## config.mk

```make
export PLATFORM = ihp-sg13g2
export DESIGN_NAME = ps2_host_tx
export DESIGN_NICKNAME = d
export VERILOG_FILES = /design/src/rtl/ps2_pkg.sv /design/src/rtl/ps2_sync_edge.sv /design/src/rtl/ps2_host_tx.sv
export SDC_FILE = /design/constraint.sdc
export NUM_CORES = 1
export LEC_CHECK = 0
export BUFFER_PORTS_ARGS = -buffer_cell sg13g2_buf_2
export CAP_MARGIN = 20
export CORE_MARGIN = 30
export CORE_UTILIZATION = 53
export CTS_CLUSTER_DIAMETER = 50
export CTS_CLUSTER_SIZE = 8
export DETAILED_ROUTE_END_ITERATION = 6
export PLACE_DENSITY_LB_ADDON = 0.12
export SYNTH_ARGS = -nofsm -noshare
export SYNTH_HDL_FRONTEND = slang
export SYNTH_SLANG_ARGS = --single-unit
```

## constraint.sdc

```tcl
create_clock -name i_Clk -period 2.25 [get_ports i_Clk]
set_clock_uncertainty 0.1 [all_clocks]
set_input_delay 0.3375 -clock i_Clk [delete_from_list [all_inputs] [get_ports i_Clk]]
set_output_delay 0.3375 -clock i_Clk [all_outputs]
set_load 0.03 [all_outputs]
```

## src/rtl/ps2_pkg.sv

```systemverilog
// Shared definitions for the PS/2 host transmitter: register map, status bits, FSM states.
package ps2_pkg;

    // Word addresses on the register bus
    localparam logic [31:0] ADDR_TXDATA = 32'd0;
    localparam logic [31:0] ADDR_STATUS = 32'd1;

    // STATUS register bit positions
    localparam int unsigned STAT_BUSY     = 0;
    localparam int unsigned STAT_DONE     = 1;
    localparam int unsigned STAT_NACK     = 2;
    localparam int unsigned STAT_TIMEOUT  = 3;
    localparam int unsigned STAT_OVERRUN  = 4;

    // Transmit frame sequencing
    typedef enum logic [2:0] {
        StIdle,
        StInhibit,
        StReq,
        StShift,
        StAck,
        StRecover
    } tx_state_e;

    // PS/2 uses odd parity: the parity bit makes the total count of ones odd
    function automatic logic odd_parity(input logic [7:0] data);
        return ~^data;
    endfunction

endpackage

```

## src/rtl/ps2_sync_edge.sv

```systemverilog
// Synchronizer plus falling-edge detector for one asynchronous PS/2 pin.
module ps2_sync_edge #(
    parameter int unsigned SYNC_STAGES = 2  // must be at least 2
) (
    input  logic i_Clk,
    input  logic i_Rst,
    input  logic i_Pin,
    output logic o_Level,
    output logic o_Fe
);

    logic [SYNC_STAGES-1:0] sync_q, sync_d;
    logic                   prev_q, prev_d;

    // Shift the pin through the synchronizer chain; remember the previous synced level
    always_comb begin
        sync_d = {sync_q[SYNC_STAGES-2:0], i_Pin};
        prev_d = sync_q[SYNC_STAGES-1];
    end

    // Reset to 1 (idle bus level) so leaving reset never looks like a falling edge
    always_ff @(posedge i_Clk or posedge i_Rst) begin
        if (i_Rst) begin
            sync_q <= '1;
            prev_q <= 1'b1;
        end else begin
            sync_q <= sync_d;
            prev_q <= prev_d;
        end
    end

    // Falling edge: synced 1 followed by synced 0
    always_comb begin
        o_Level = sync_q[SYNC_STAGES-1];
        o_Fe    = prev_q & ~sync_q[SYNC_STAGES-1];
    end

endmodule

```

## src/rtl/ps2_host_tx.sv

```systemverilog
// PS/2 host-to-device transmitter: inhibit, request-to-send, shift a byte on device clocks.
module ps2_host_tx
    import ps2_pkg::*;
#(
    parameter int unsigned INHIBIT_CYCLES = 10000,
    parameter int unsigned REQ_CYCLES     = 200,
    parameter int unsigned TIMEOUT_CYCLES = 1500000,
    parameter int unsigned SYNC_STAGES    = 2
) (
    input  logic        i_Clk,
    input  logic        i_Rst,
    input  logic        i_Ps2Clk,
    input  logic        i_Ps2Sda,
    output logic        o_Ps2ClkOe,
    output logic        o_Ps2SdaOe,
    input  logic        i_WEnable,
    input  logic [31:0] i_WAddr,
    input  logic [31:0] i_WData,
    input  logic        i_REnable,
    input  logic [31:0] i_RAddr,
    output logic [31:0] o_RData,
    output logic        o_Err
);

    logic ps2_clk_level, ps2_clk_fe;
    logic ps2_sda_level, ps2_sda_fe;

    ps2_sync_edge #(
        .SYNC_STAGES(SYNC_STAGES)
    ) u_sync_clk (
        .i_Clk  (i_Clk),
        .i_Rst  (i_Rst),
        .i_Pin  (i_Ps2Clk),
        .o_Level(ps2_clk_level),
        .o_Fe   (ps2_clk_fe)
    );

    ps2_sync_edge #(
        .SYNC_STAGES(SYNC_STAGES)
    ) u_sync_sda (
        .i_Clk  (i_Clk),
        .i_Rst  (i_Rst),
        .i_Pin  (i_Ps2Sda),
        .o_Level(ps2_sda_level),
        .o_Fe   (ps2_sda_fe)
    );

    tx_state_e   state_q, state_d;
    logic [31:0] tmr_q, tmr_d;
    logic [3:0]  bit_cnt_q, bit_cnt_d;
    logic [8:0]  frame_q, frame_d;      // {parity, data}
    logic [7:0]  txdata_q, txdata_d;
    logic        clk_oe_q, clk_oe_d;
    logic        sda_oe_q, sda_oe_d;
    logic        busy_q, busy_d;
    logic        done_q, done_d;
    logic        nack_q, nack_d;
    logic        timeout_q, timeout_d;
    logic        overrun_q, overrun_d;
    logic        err_q, err_d;
    logic [31:0] rdata_q, rdata_d;
    logic [31:0] status;
    logic        wr_tx, wr_status;

    logic unused_wdata;
    assign unused_wdata = ^{i_WData[31:8], ps2_sda_fe};

    always_comb begin
        wr_tx     = i_WEnable && (i_WAddr == ADDR_TXDATA);
        wr_status = i_WEnable && (i_WAddr == ADDR_STATUS);
    end

    // Assemble the STATUS word from the flag registers
    always_comb begin
        status               = '0;
        status[STAT_BUSY]    = busy_q;
        status[STAT_DONE]    = done_q;
        status[STAT_NACK]    = nack_q;
        status[STAT_TIMEOUT] = timeout_q;
        status[STAT_OVERRUN] = overrun_q;
    end

    // Frame sequencing, timers and flag updates
    always_comb begin
        state_d   = state_q;
        tmr_d     = tmr_q;
        bit_cnt_d = bit_cnt_q;
        frame_d   = frame_q;
        txdata_d  = txdata_q;
        clk_oe_d  = clk_oe_q;
        sda_oe_d  = sda_oe_q;
        busy_d    = busy_q;
        done_d    = done_q;
        nack_d    = nack_q;
        timeout_d = timeout_q;
        overrun_d = overrun_q;

        // W1C is applied first so that any flag set below in the same cycle wins
        if (wr_status) begin
            if (i_WData[STAT_DONE])     done_d    = 1'b0;
            if (i_WData[STAT_NACK])     nack_d    = 1'b0;
            if (i_WData[STAT_TIMEOUT])  timeout_d = 1'b0;
            if (i_WData[STAT_OVERRUN])  overrun_d = 1'b0;
        end

        if (wr_tx && busy_q) begin
            overrun_d = 1'b1;
        end

        unique case (state_q)
            StIdle: begin
                clk_oe_d = 1'b0;
                sda_oe_d = 1'b0;
                if (wr_tx) begin
                    txdata_d = i_WData[7:0];
                    frame_d  = {odd_parity(i_WData[7:0]), i_WData[7:0]};
                    busy_d   = 1'b1;
                    done_d   = 1'b0;
                    tmr_d    = '0;
                    clk_oe_d = 1'b1;
                    state_d  = StInhibit;
                end
            end

            StInhibit: begin
                tmr_d = tmr_q + 32'd1;
                if (tmr_q == INHIBIT_CYCLES - 1) begin
                    tmr_d    = '0;
                    sda_oe_d = 1'b1;
                    state_d  = StReq;
                end
            end

            StReq: begin
                tmr_d = tmr_q + 32'd1;
                if (tmr_q == REQ_CYCLES - 1) begin
                    // Releasing the clock with data held low is the start bit
                    tmr_d     = '0;
                    clk_oe_d  = 1'b0;
                    bit_cnt_d = '0;
                    state_d   = StShift;
                end
            end

            StShift: begin
                tmr_d = tmr_q + 32'd1;
                if (ps2_clk_fe) begin
                    tmr_d = '0;
                    if (bit_cnt_q == 4'd9) begin
                        sda_oe_d = 1'b0;  // stop bit is a released line
                        state_d  = StAck;
                    end else begin
                        sda_oe_d  = ~frame_q[bit_cnt_q];
                        bit_cnt_d = bit_cnt_q + 4'd1;
                    end
                end
            end

            StAck: begin
                tmr_d = tmr_q + 32'd1;
                if (ps2_clk_fe) begin
                    tmr_d = '0;
                    if (ps2_sda_level) begin
                        nack_d = 1'b1;
                    end
                    state_d = StRecover;
                end
            end

            StRecover: begin
                tmr_d = tmr_q + 32'd1;
                if (ps2_clk_fe) begin
                    tmr_d = '0;
                end
                if (ps2_clk_level && ps2_sda_level) begin
                    busy_d  = 1'b0;
                    done_d  = 1'b1;
                    state_d = StIdle;
                end
            end

            default: begin
                clk_oe_d = 1'b0;
                sda_oe_d = 1'b0;
                busy_d   = 1'b0;
                state_d  = StIdle;
            end
        endcase

        // A device that stops clocking must not hang the transmitter
        if ((state_q == StShift || state_q == StAck || state_q == StRecover) &&
            !ps2_clk_fe && (tmr_q >= TIMEOUT_CYCLES - 1)) begin
            clk_oe_d  = 1'b0;
            sda_oe_d  = 1'b0;
            timeout_d = 1'b1;
            busy_d    = 1'b0;
            done_d    = 1'b0;
            state_d   = StIdle;
        end
    end

    // Error summary lags the flags by one cycle
    always_comb begin
        err_d = nack_q | timeout_q | overrun_q;
    end

    // Registered read port; holds its value while no read is requested
    always_comb begin
        rdata_d = rdata_q;
        if (i_REnable) begin
            if (i_RAddr == ADDR_TXDATA) begin
                rdata_d = {24'd0, txdata_q};
            end else if (i_RAddr == ADDR_STATUS) begin
                rdata_d = status;
            end else begin
                rdata_d = '0;
            end
        end
    end

    // State and register file; reset releases the bus immediately
    always_ff @(posedge i_Clk or posedge i_Rst) begin
        if (i_Rst) begin
            state_q   <= StIdle;
            tmr_q     <= '0;
            bit_cnt_q <= '0;
            frame_q   <= '0;
            txdata_q  <= '0;
            clk_oe_q  <= 1'b0;
            sda_oe_q  <= 1'b0;
            busy_q    <= 1'b0;
            done_q    <= 1'b0;
            nack_q    <= 1'b0;
            timeout_q <= 1'b0;
            overrun_q <= 1'b0;
            err_q     <= 1'b0;
            rdata_q   <= '0;
        end else begin
            state_q   <= state_d;
            tmr_q     <= tmr_d;
            bit_cnt_q <= bit_cnt_d;
            frame_q   <= frame_d;
            txdata_q  <= txdata_d;
            clk_oe_q  <= clk_oe_d;
            sda_oe_q  <= sda_oe_d;
            busy_q    <= busy_d;
            done_q    <= done_d;
            nack_q    <= nack_d;
            timeout_q <= timeout_d;
            overrun_q <= overrun_d;
            err_q     <= err_d;
            rdata_q   <= rdata_d;
        end
    end

    always_comb begin
        o_Ps2ClkOe = clk_oe_q;
        o_Ps2SdaOe = sda_oe_q;
        o_RData    = rdata_q;
        o_Err      = err_q;
    end

endmodule

```

==> summary.md, run 1 <==
| Metric | Value |
|---|---|
| Max-fanout violation count | `1` |
| Register area | `3380 µm²` |
| Switching portion of total power | `0.1638` |
| CP max-delay cell | `and4_1` |
| Most frequent cells in the layout | `buf_2 (89), dfrbpq_1 (69), o21ai_1 (63)` |
| GRT Resource Usage Total | `0.07304` |
| Tmin final | `1810 ps` |
| Clk pwr share | `0.346` |
| Worst Path Arrival | `1920 ps` |
| R2r startpoint | `tmr_q[0]` |
| Multi-input gate area | `3471 µm²` |
| Fmax | `552.5 MHz` |
| Grt ovf | `0` |
| Critical Path Start Type | `flop` |
| Max Root-Sink Buffers | `2` |
| Detail Placement HPWL | `14,000 µm` |
| I/O Buffers | `88` |
| # diodes | `0` |
| Antenna violations before repair | `0` |
| Area share of the largest cell type after synthesis | `0.4496` |
| DR vias/cell | `6.202` |
| Critical path depth in cells | `8` |
| Yosys warns | `1` |
| Die Span Y | `179.1 µm` |
| Setup crit start | `tmr_q[0]` |
| CP endpoint kind | `flop` |
| Crit-path cells | `and4_1 > nand3_1 > buf_1 > nor3_1 > and3_1 > a21oi_1 > o21ai_1 > o21ai_1` |
| Slowest stage delay, CP | `270 ps` |
| Sequential share of power | `0.608` |
| Area Overhead vs Synth | `15.95%` |
| Post-synthesis sequential area ratio | `0.4496` |
| Peak supply drop | `0.006802 V` |
| Critical Path Sink | `tmr_q[18]` |
| CP Max Fanout | `8` |
| Tap cells | `0` |
| Setup-failing EPs final | `0` |
| Dominant register cell in the synthesized netlist | `dfrbpq_1` |
| Global-route wire length before repair | `26,030 µm` |
| Max transition margin | `0.8603` |
| Routability Congestion | `0.5327` |
| Clock tree sinks | `69` |
| Drt initial violations | `195` |
| CTS Root Cell | `buf_4` |
| Pleak | `367.2 nW` |
| Int Pwr | `0.002195 W` |
| Max Slew Vio Count | `0` |
| Most frequent CP cell | `o21ai_1` |
| Rows | `31` |
| Avg Inst Size Synth | `15.13 µm²` |
| Post-Route WL | `17,170 µm` |
| Core Util, Final | `0.6275` |
| Fillers | `742` |
| Share of cells above drive strength 1 | `0.1808` |
| Initial Util | `0.5412` |
| Worst path buffer plus inverter count | `1` |
| Clock-pin slew on the worst setup and hold paths | `30 ps` |
| Post-DR wirelength/cell | `27.97 µm` |
| Ports | `137` |
| R2R setup slack | `440 ps` |
| Synth area leaders | `dfrbpq_1 (45%), o21ai_1 (7.6%), buf_1 (4.5%)` |
| Unrepaired setup endpoints after global routing | `no` |
| DRC violations left | `0` |
| Core area | `13,890 µm²` |
| Worst hold slack | `92.79 ps` |
| Setup bufs post-CTS | `0` |
| Largest net degree at the start of global routing | `17` |
| Mapped Area | `7519 µm²` |
| Outcome | `finished with violations` |
| Vias in the first global route | `3,782` |
| Post-Syn Instances | `497` |
| Via count | `3,808` |
| DRT Pass-1 Iters | `4` |
| Die X | `179.1 µm` |
| CTS tree | `built` |
| Failing checks | `max-fanout violations` |
| H-tree depth | `4` |
| Final nets | `707` |
| Post-route ant nets | `0` |
| CP Class | `flop to flop` |
| Dominant cell type by area after synthesis | `dfrbpq_1` |
| Reg2reg path depth | `8` |
| PwrDens | `301.1 nW/µm²` |
| Setup TNS | `0 ps` |
| Num CTS Buffers | `17` |
| Worst skew pair latency | `330 ps` |
| Die ar. | `32,080 µm²` |
| CTS-repair resized insts | `0` |
| Synth unique cells | `34` |
| Number of synthesized register bits | `69` |
| Hold Path Class | `flop to flop` |
| Final Hold Viols | `0` |
| Fin crit share | `0.8045` |
| Logic gate share of total power | `0.047` |
| Worst Path Required | `2360 ps` |
| Worst r2r dst | `tmr_q[18]` |
| Tightest Pin Transition | `350.3 ps` |
| Max-Cap Viols | `0` |
| Switching power | `0.0004300 W` |
| CP delay by family, top | `simple AND/OR/NAND/NOR gates` |
| Most common cell after layout, fill and taps aside | `buf_2` |
-- logic make-up after synthesis --
family                    after synthesis  synth area share
AOI/OAI and AO/OA                     113            0.1445
xor gates and xnor gates               11           0.02124
buffers and inverters                  87           0.08784
DFF                                    69            0.4496
muxes                                  17           0.04633
other                                   1         0.0009653
and+or+nand+nor                       199            0.2495
-- how the worst min path moves through the flow --
stage,from,to,slack [ps],depth (start not counted)
6_report,u_sync_clk.sync_q[0],u_sync_clk.sync_q[1],90,0
3_3_place_gp,u_sync_clk.sync_q[0],u_sync_clk.sync_q[1],90,0
3_5_place_dp,u_sync_clk.sync_q[0],u_sync_clk.sync_q[1],80,0
4_1_cts,i_Ps2Sda,u_sync_sda.sync_q[0],3,2
5_1_grt,i_WData[5],frame_q[5],90,2
2_1_floorplan,u_sync_clk.sync_q[0],u_sync_clk.sync_q[1],80,0
-- power groups by stage --
stage               registers, W  clock network, W  logic (W)
floorplan                0.00161                 0  0.0000652
global placement         0.00161                 0   0.000114
detailed placement       0.00161                 0   0.000117
CTS                      0.00160          0.000924   0.000117
global route             0.00159          0.000970   0.000133
finish                   0.00160          0.000907   0.000123
-- state kept, by name (all words and copies together), names as in the netlist --
signal and cells:
o_Ps2ClkOe 1, u_sync_sda.sync_q 2, u_sync_clk.prev_q 1, o_RData 8, o_Ps2SdaOe 1, tmr_q 32
overrun_q 1, busy_q 1, timeout_q 1, nack_q 1, o_Err 1, state_q 3
bit_cnt_q 4, done_q 1, u_sync_clk.sync_q 2, frame_q 9
-- area by class of cell --
class / instances / area share
clock buffers: 17 / 0.04495
clock inverters: 11 / 0.006868
repair buffers: 126 / 0.1255
flip-flops and latches: 69 / 0.3877
multi-input cells: 340 / 0.3981
inverters: 27 / 0.01686
tie cells: 24 / 0.01998
-- layer usage --
| metal | routed length (µm) | vias up | GRT usage |
|---|---|---|---|
| Metal1 | - | 1972 | - |
| Metal2 | 10230 | 1719 | 0.2097 |
| Metal3 | 6322 | 117 | 0.09560 |
| Metal4 | 615 | 0 | 0 |
| Metal5 | 0 | - | 0 |
-- cell usage after synthesis (3+ instances only) --
library cell	count
buf_1	47
nor2_1	33
inv_1	27
and3_1	9
nor4_2	3
nor4_1	20
nand3_1	22
or3_1	3
nand3b_1	5
a21oi_1	28
xnor2_1	10
a21o_1	10
buf_2	8
a22oi_1	11
and2_1	10
nand2b_1	13
and4_1	4
mux2_1	15
o21ai_1	63
nand4_1	13
nor3_1	16
buf_8	3
dfrbpq_1	69
nand2_1	36
nor2b_1	7
-- worst reg2reg max path: cells and delay by family (launching register included) --
family	cells	stage delay, ps
AO/OA/AOI/OAI	3	280
buffers and inverters	1	150
flip-flops	1	260
AND/OR/NAND/NOR	4	920
-- repair_timing --
item | CTS | global route
hold endpoints to repair | 0 | 2
endpoints found under the setup margin | 0 | 0
hold buffers | 0 | 2
-- per-stage QoR --
step / setup slack (ps) / cell area [µm²] / std cells / power, W
final: 440.0 / 8718 / 614 / 0.002625
after detailed placement: 211.0 / 8234 / 584 / 0.001728
after floorplan: 400.3 / 7686 / 520 / 0.001678
after global placement: 270.9 / 8234 / 584 / 0.001725
after CTS: 470.5 / 8686 / 612 / 0.002636
after global routing: 305.7 / 8718 / 614 / 0.002697
Power figures use the tool's default switching activity.
==> inputs of run 2 (changes only) <==
--- a/config.mk
+++ b/config.mk
@@ -5,10 +5,11 @@
 export SDC_FILE = /design/constraint.sdc
 export NUM_CORES = 1
 export LEC_CHECK = 0
+export ABC_AREA = 1
 export BUFFER_PORTS_ARGS = -buffer_cell sg13g2_buf_2
 export CAP_MARGIN = 20
 export CORE_MARGIN = 30
-export CORE_UTILIZATION = 53
+export CORE_UTILIZATION = 47
 export CTS_CLUSTER_DIAMETER = 50
 export CTS_CLUSTER_SIZE = 8
 export DETAILED_ROUTE_END_ITERATION = 6
==> constraint.sdc (replaced) <==
create_clock -name i_Clk -period 1.55 [get_ports i_Clk]
set_clock_uncertainty 0.1 [all_clocks]
set_input_delay 0.2325 -clock i_Clk [delete_from_list [all_inputs] [get_ports i_Clk]]
set_output_delay 0.2325 -clock i_Clk [all_outputs]
set_load 0.03 [all_outputs]
==> summary.md, run 2 <==
| Metric | Value |
|---|---|
| Switching power | `0.0006310 W (+47%)` |
| Largest net degree at the start of global routing | `17 (unchanged)` |
| Post-Route WL | `18,370 µm (+7.0%)` |
| Tmin final | `1857 ps (+46.58 ps)` |
| Routability Congestion | `0.5126 (-3.8%)` |
| Die X | `182.1 µm (+1.7%)` |
| Crit-path cells | `nand3_1 > buf_2 > nor2_2 > nand2_2 > nor2_2 > nand2_2 > nor3_2 > inv_2 > nor2_2 > inv_2 > nor2_2 > inv_2 > nor2_2 > inv_2 > nor3_2 > inv_1 > nor2_2 > nand2_2 > nand2_2 > nand3_1 > o21ai_1` |
| Rows | `32 (+3.2%)` |
| Worst path buffer plus inverter count | `6 (+5)` |
| Max-Cap Viols | `0 (unchanged)` |
| # diodes | `0 (unchanged)` |
| DRC violations left | `0 (unchanged)` |
| Drt initial violations | `210 (+7.7%)` |
| Most frequent CP cell | `nor2_2` |
| Detail Placement HPWL | `14,400 µm (+2.8%)` |
| Critical Path Start Type | `flop` |
| I/O Buffers | `88 (unchanged)` |
| Number of synthesized register bits | `69 (unchanged)` |
| Metal3 WL | `6548 µm (+3.6%)` |
| Post-synthesis sequential area ratio | `0.4827 (+0.03308)` |
| Most frequent cells in the layout | `buf_1 (115), buf_2 (107), inv_1 (72)` |
| Post-Syn Instances | `493 (-0.80%)` |
| Avg Inst Size Synth | `14.21 µm² (-6.1%)` |
| Max Root-Sink Buffers | `2 (unchanged)` |
| H-tree depth | `4 (unchanged)` |
| Share of cells above drive strength 1 | `0.3009 (+0.1202)` |
| CTS tree | `built` |
| Metal2 Wirelength | `11,190 µm (+9.4%)` |
| Setup-failing EPs final | `29 (+29)` |
| Grt ovf | `0 (unchanged)` |
| Worst hold slack | `27.07 ps (-65.72 ps)` |
| Unrepaired setup endpoints after global routing | `yes` |
| CP Max Fanout | `2 (-6)` |
| CP max-delay cell | `dfrbpq_1` |
| PwrDens | `393.1 nW/µm² (+31%)` |
| Max Slew Vio Count | `0 (unchanged)` |
| Reg2reg path depth | `21 (+13)` |
| Post-route ant nets | `0 (unchanged)` |
| Tightest Pin Transition | `244.8 ps (-105.5 ps)` |
| Core Util, Final | `0.6676 (+0.04008)` |
| Top-count cell post-synth | `inv_1` |
| Fillers | `762 (+2.7%)` |
| Critical path depth in cells | `21 (+13)` |
| Max reg flops | `32 (unchanged)` |
| Dominant register cell in the synthesized netlist | `dfrbpq_1` |
| Post-synth top cells | `inv_1 (73), dfrbpq_1 (69), nand2_1 (50), nor2_1 (46), o21ai_1 (34)` |
| Num CTS Buffers | `17 (unchanged)` |
| Failing checks | `max-fanout violations, negative setup slack` |
| Outcome | `finished with violations` |
| Hold Path Class | `input pin to asynchronous set/reset pin` |
| Tap cells | `0 (unchanged)` |
| CP delay by family, top | `simple AND/OR/NAND/NOR gates` |
| Slowest stage delay, CP | `180 ps (-90 ps)` |
| Antenna violations before repair | `0 (unchanged)` |
| R2R setup slack | `-310 ps (-750 ps)` |
| Ports | `137 (unchanged)` |
| GRT Resource Usage Total | `0.07434 (+0.001298)` |
| CP endpoint kind | `flop` |
| Fin crit share | `1.198 (+0.3934)` |
| Post-DR wirelength/cell | `24.46 µm (-13%)` |
| Mapped Area | `7004 µm² (-6.9%)` |
| Synth unique cells | `28 (-18%)` |
| CP Class | `flop to flop` |
| Worst Path Arrival | `1960 ps (+40 ps)` |
| Setup TNS | `-5177 ps (-5177 ps)` |
| Initial Util | `0.4768 (-0.06443)` |
| Dominant cell type by area after synthesis | `dfrbpq_1` |
| Switching portion of total power | `0.1637 (about the same)` |
| Core area | `14,690 µm² (+5.7%)` |
| Metal4 wire len | `619 µm (+0.65%)` |
| CTS Root Cell | `buf_4` |
| Pleak | `360.8 nW (-1.8%)` |
| Most common cell after layout, fill and taps aside | `buf_1` |
| Int Pwr | `0.003223 W (+47%)` |
| Yosys warns | `1 (unchanged)` |
| Clock tree sinks | `69 (unchanged)` |
| Worst slack, placed | `-267.3 ps (-478.3 ps)` |
| Peak supply drop | `0.008122 V (+19%)` |
| Die ar. | `33,150 µm² (+3.3%)` |
| Logic gate share of total power | `0.053 (+0.006)` |
| Global-route wire length before repair | `28,050 µm (+7.8%)` |
| Pwr Total | `0.003855 W (+47%)` |
| Setup ws final | `-306.6 ps (-746.6 ps)` |
| Area Overhead vs Synth | `40.03%` |
| DR vias/cell | `5.575 (-10%)` |
| Synth area leaders | `dfrbpq_1 (48%), inv_1 (5.7%), nand2_1 (5.2%)` |
| Register bank with the most flops | `tmr_q` |
| Vias in the first global route | `4,181 (+11%)` |
| Clock-pin slew on the worst setup and hold paths | `30 ps (about the same)` |
| Area share of the largest cell type after synthesis | `0.4827 (+0.03308)` |
| Clk pwr share | `0.339 (-0.007)` |
| Die Span Y | `182.1 µm (+1.7%)` |
| Worst skew pair latency | `330 ps (about the same)` |
| DRT Pass-1 Iters | `5 (+1)` |
| Worst Path Required | `1650 ps (-710 ps)` |
| Final Hold Viols | `0 (unchanged)` |
| Max-fanout violation count | `1 (unchanged)` |
| Max transition margin | `0.9024 (+0.04209)` |
| Via count | `4,187 (+10%)` |
| Sequential share of power | `0.607 (about the same)` |
| Final nets | `844 (+19%)` |
| Fmax | `538.6 MHz (-2.5%)` |
run 2: cell types whose count changed after synthesis, sizes merged, moves of 9 or more:
cell,previous run,this run
nand3,22,31
buf,60,32
nor3,17,27
nor2,34,54
nand2,36,56
o21ai,63,34
inv,27,78
run 2: worst paths after layout:
path / endpoint / start
setup / recovery: tmr_q[25] / tmr_q[2]
hold / removal: u_sync_clk.sync_q[1] / i_Rst
setup reg to reg: tmr_q[25] / tmr_q[2]
hold reg to reg: u_sync_sda.sync_q[1] / u_sync_sda.sync_q[0]
max in group asynchronous: tmr_q[10] / i_Rst
min in group i_Clk: frame_q[2] / i_WData[2]
run 2: cell type report:
cell class | count | area, µm² | share of cell area
flip-flops and latches | 69 | 3389 | 0.3456
multi-input cells | 313 | 3197 | 0.3260
repair buffers | 239 | 2132 | 0.2174
inverters | 78 | 462.7 | 0.04718
clock buffers | 17 | 391.9 | 0.03996
tie cells | 24 | 174.2 | 0.01776
clock inverters | 11 | 59.88 | 0.006105
run 2: metrics by stage:
stage / cell area (µm²) / instances
2_1_floorplan: 7190 / 516
3_3_place_gp: 8637 / 687
3_5_place_dp: 8637 / 687
4_1_cts: 9649 / 761
5_1_grt: 9807 / 751
6_report: 9807 / 751
run 2: power by group through the flow:
| stage | Sequential, W | Combinational, W | Clock (W) |
|---|---|---|---|
| after floorplan | 0.00237 | 0.0000919 | 0 |
| after global placement | 0.00236 | 0.000180 | 0 |
| after detailed placement | 0.00236 | 0.000184 | 0 |
| after CTS | 0.00234 | 0.000197 | 0.00134 |
| after global routing | 0.00234 | 0.000222 | 0.00141 |
| final | 0.00234 | 0.000205 | 0.00131 |
run 2: worst register-to-register path: stages, from the launching register on:
cell,delay (ps)
dfrbpq_1,180
nand3_1,160
buf_2,130
nor2_2,70
nand2_2,60
nor2_2,70
nand2_2,70
nor3_2,110
inv_2,60
nor2_2,60
inv_2,40
nor2_2,60
inv_2,40
nor2_2,60
inv_2,40
nor3_2,60
inv_1,60
nor2_2,80
nand2_2,70
nand2_2,30
nand3_1,60
o21ai_1,50
run 2: what timing repair did:
action | in CTS | in global routing
gates resized for setup | 41 | 50
endpoints found under the setup margin | 26 | 40
hold endpoints to repair | 10 | 1
setup buffers | 43 | 16
hold buffers | 8 | 1
pin swaps | 18 | 28
run 2: routing by layer:
layer / global-route usage / up-vias / share of wire
Metal5: 0 / - / 0.00027
Metal3: 0.09940 / 103 / 0.36
Metal2: 0.2105 / 1910 / 0.61
Metal4: 0 / 2 / 0.034
Metal1: - / 2172 / -
run 2: logic make-up (layout without fill, tap and decap cells):
| family | Yosys count | after routing | synth area share |
|---|---|---|---|
| compound gates | 79 | 79 | 0.1064 |
| buf+inv | 110 | 345 | 0.09508 |
| flops | 69 | 69 | 0.4827 |
| xor+xnor | 9 | 9 | 0.01865 |
| other cells | 1 | 24 | 0.001036 |
| simple gates | 218 | 218 | 0.2780 |
| mux | 7 | 7 | 0.01814 |
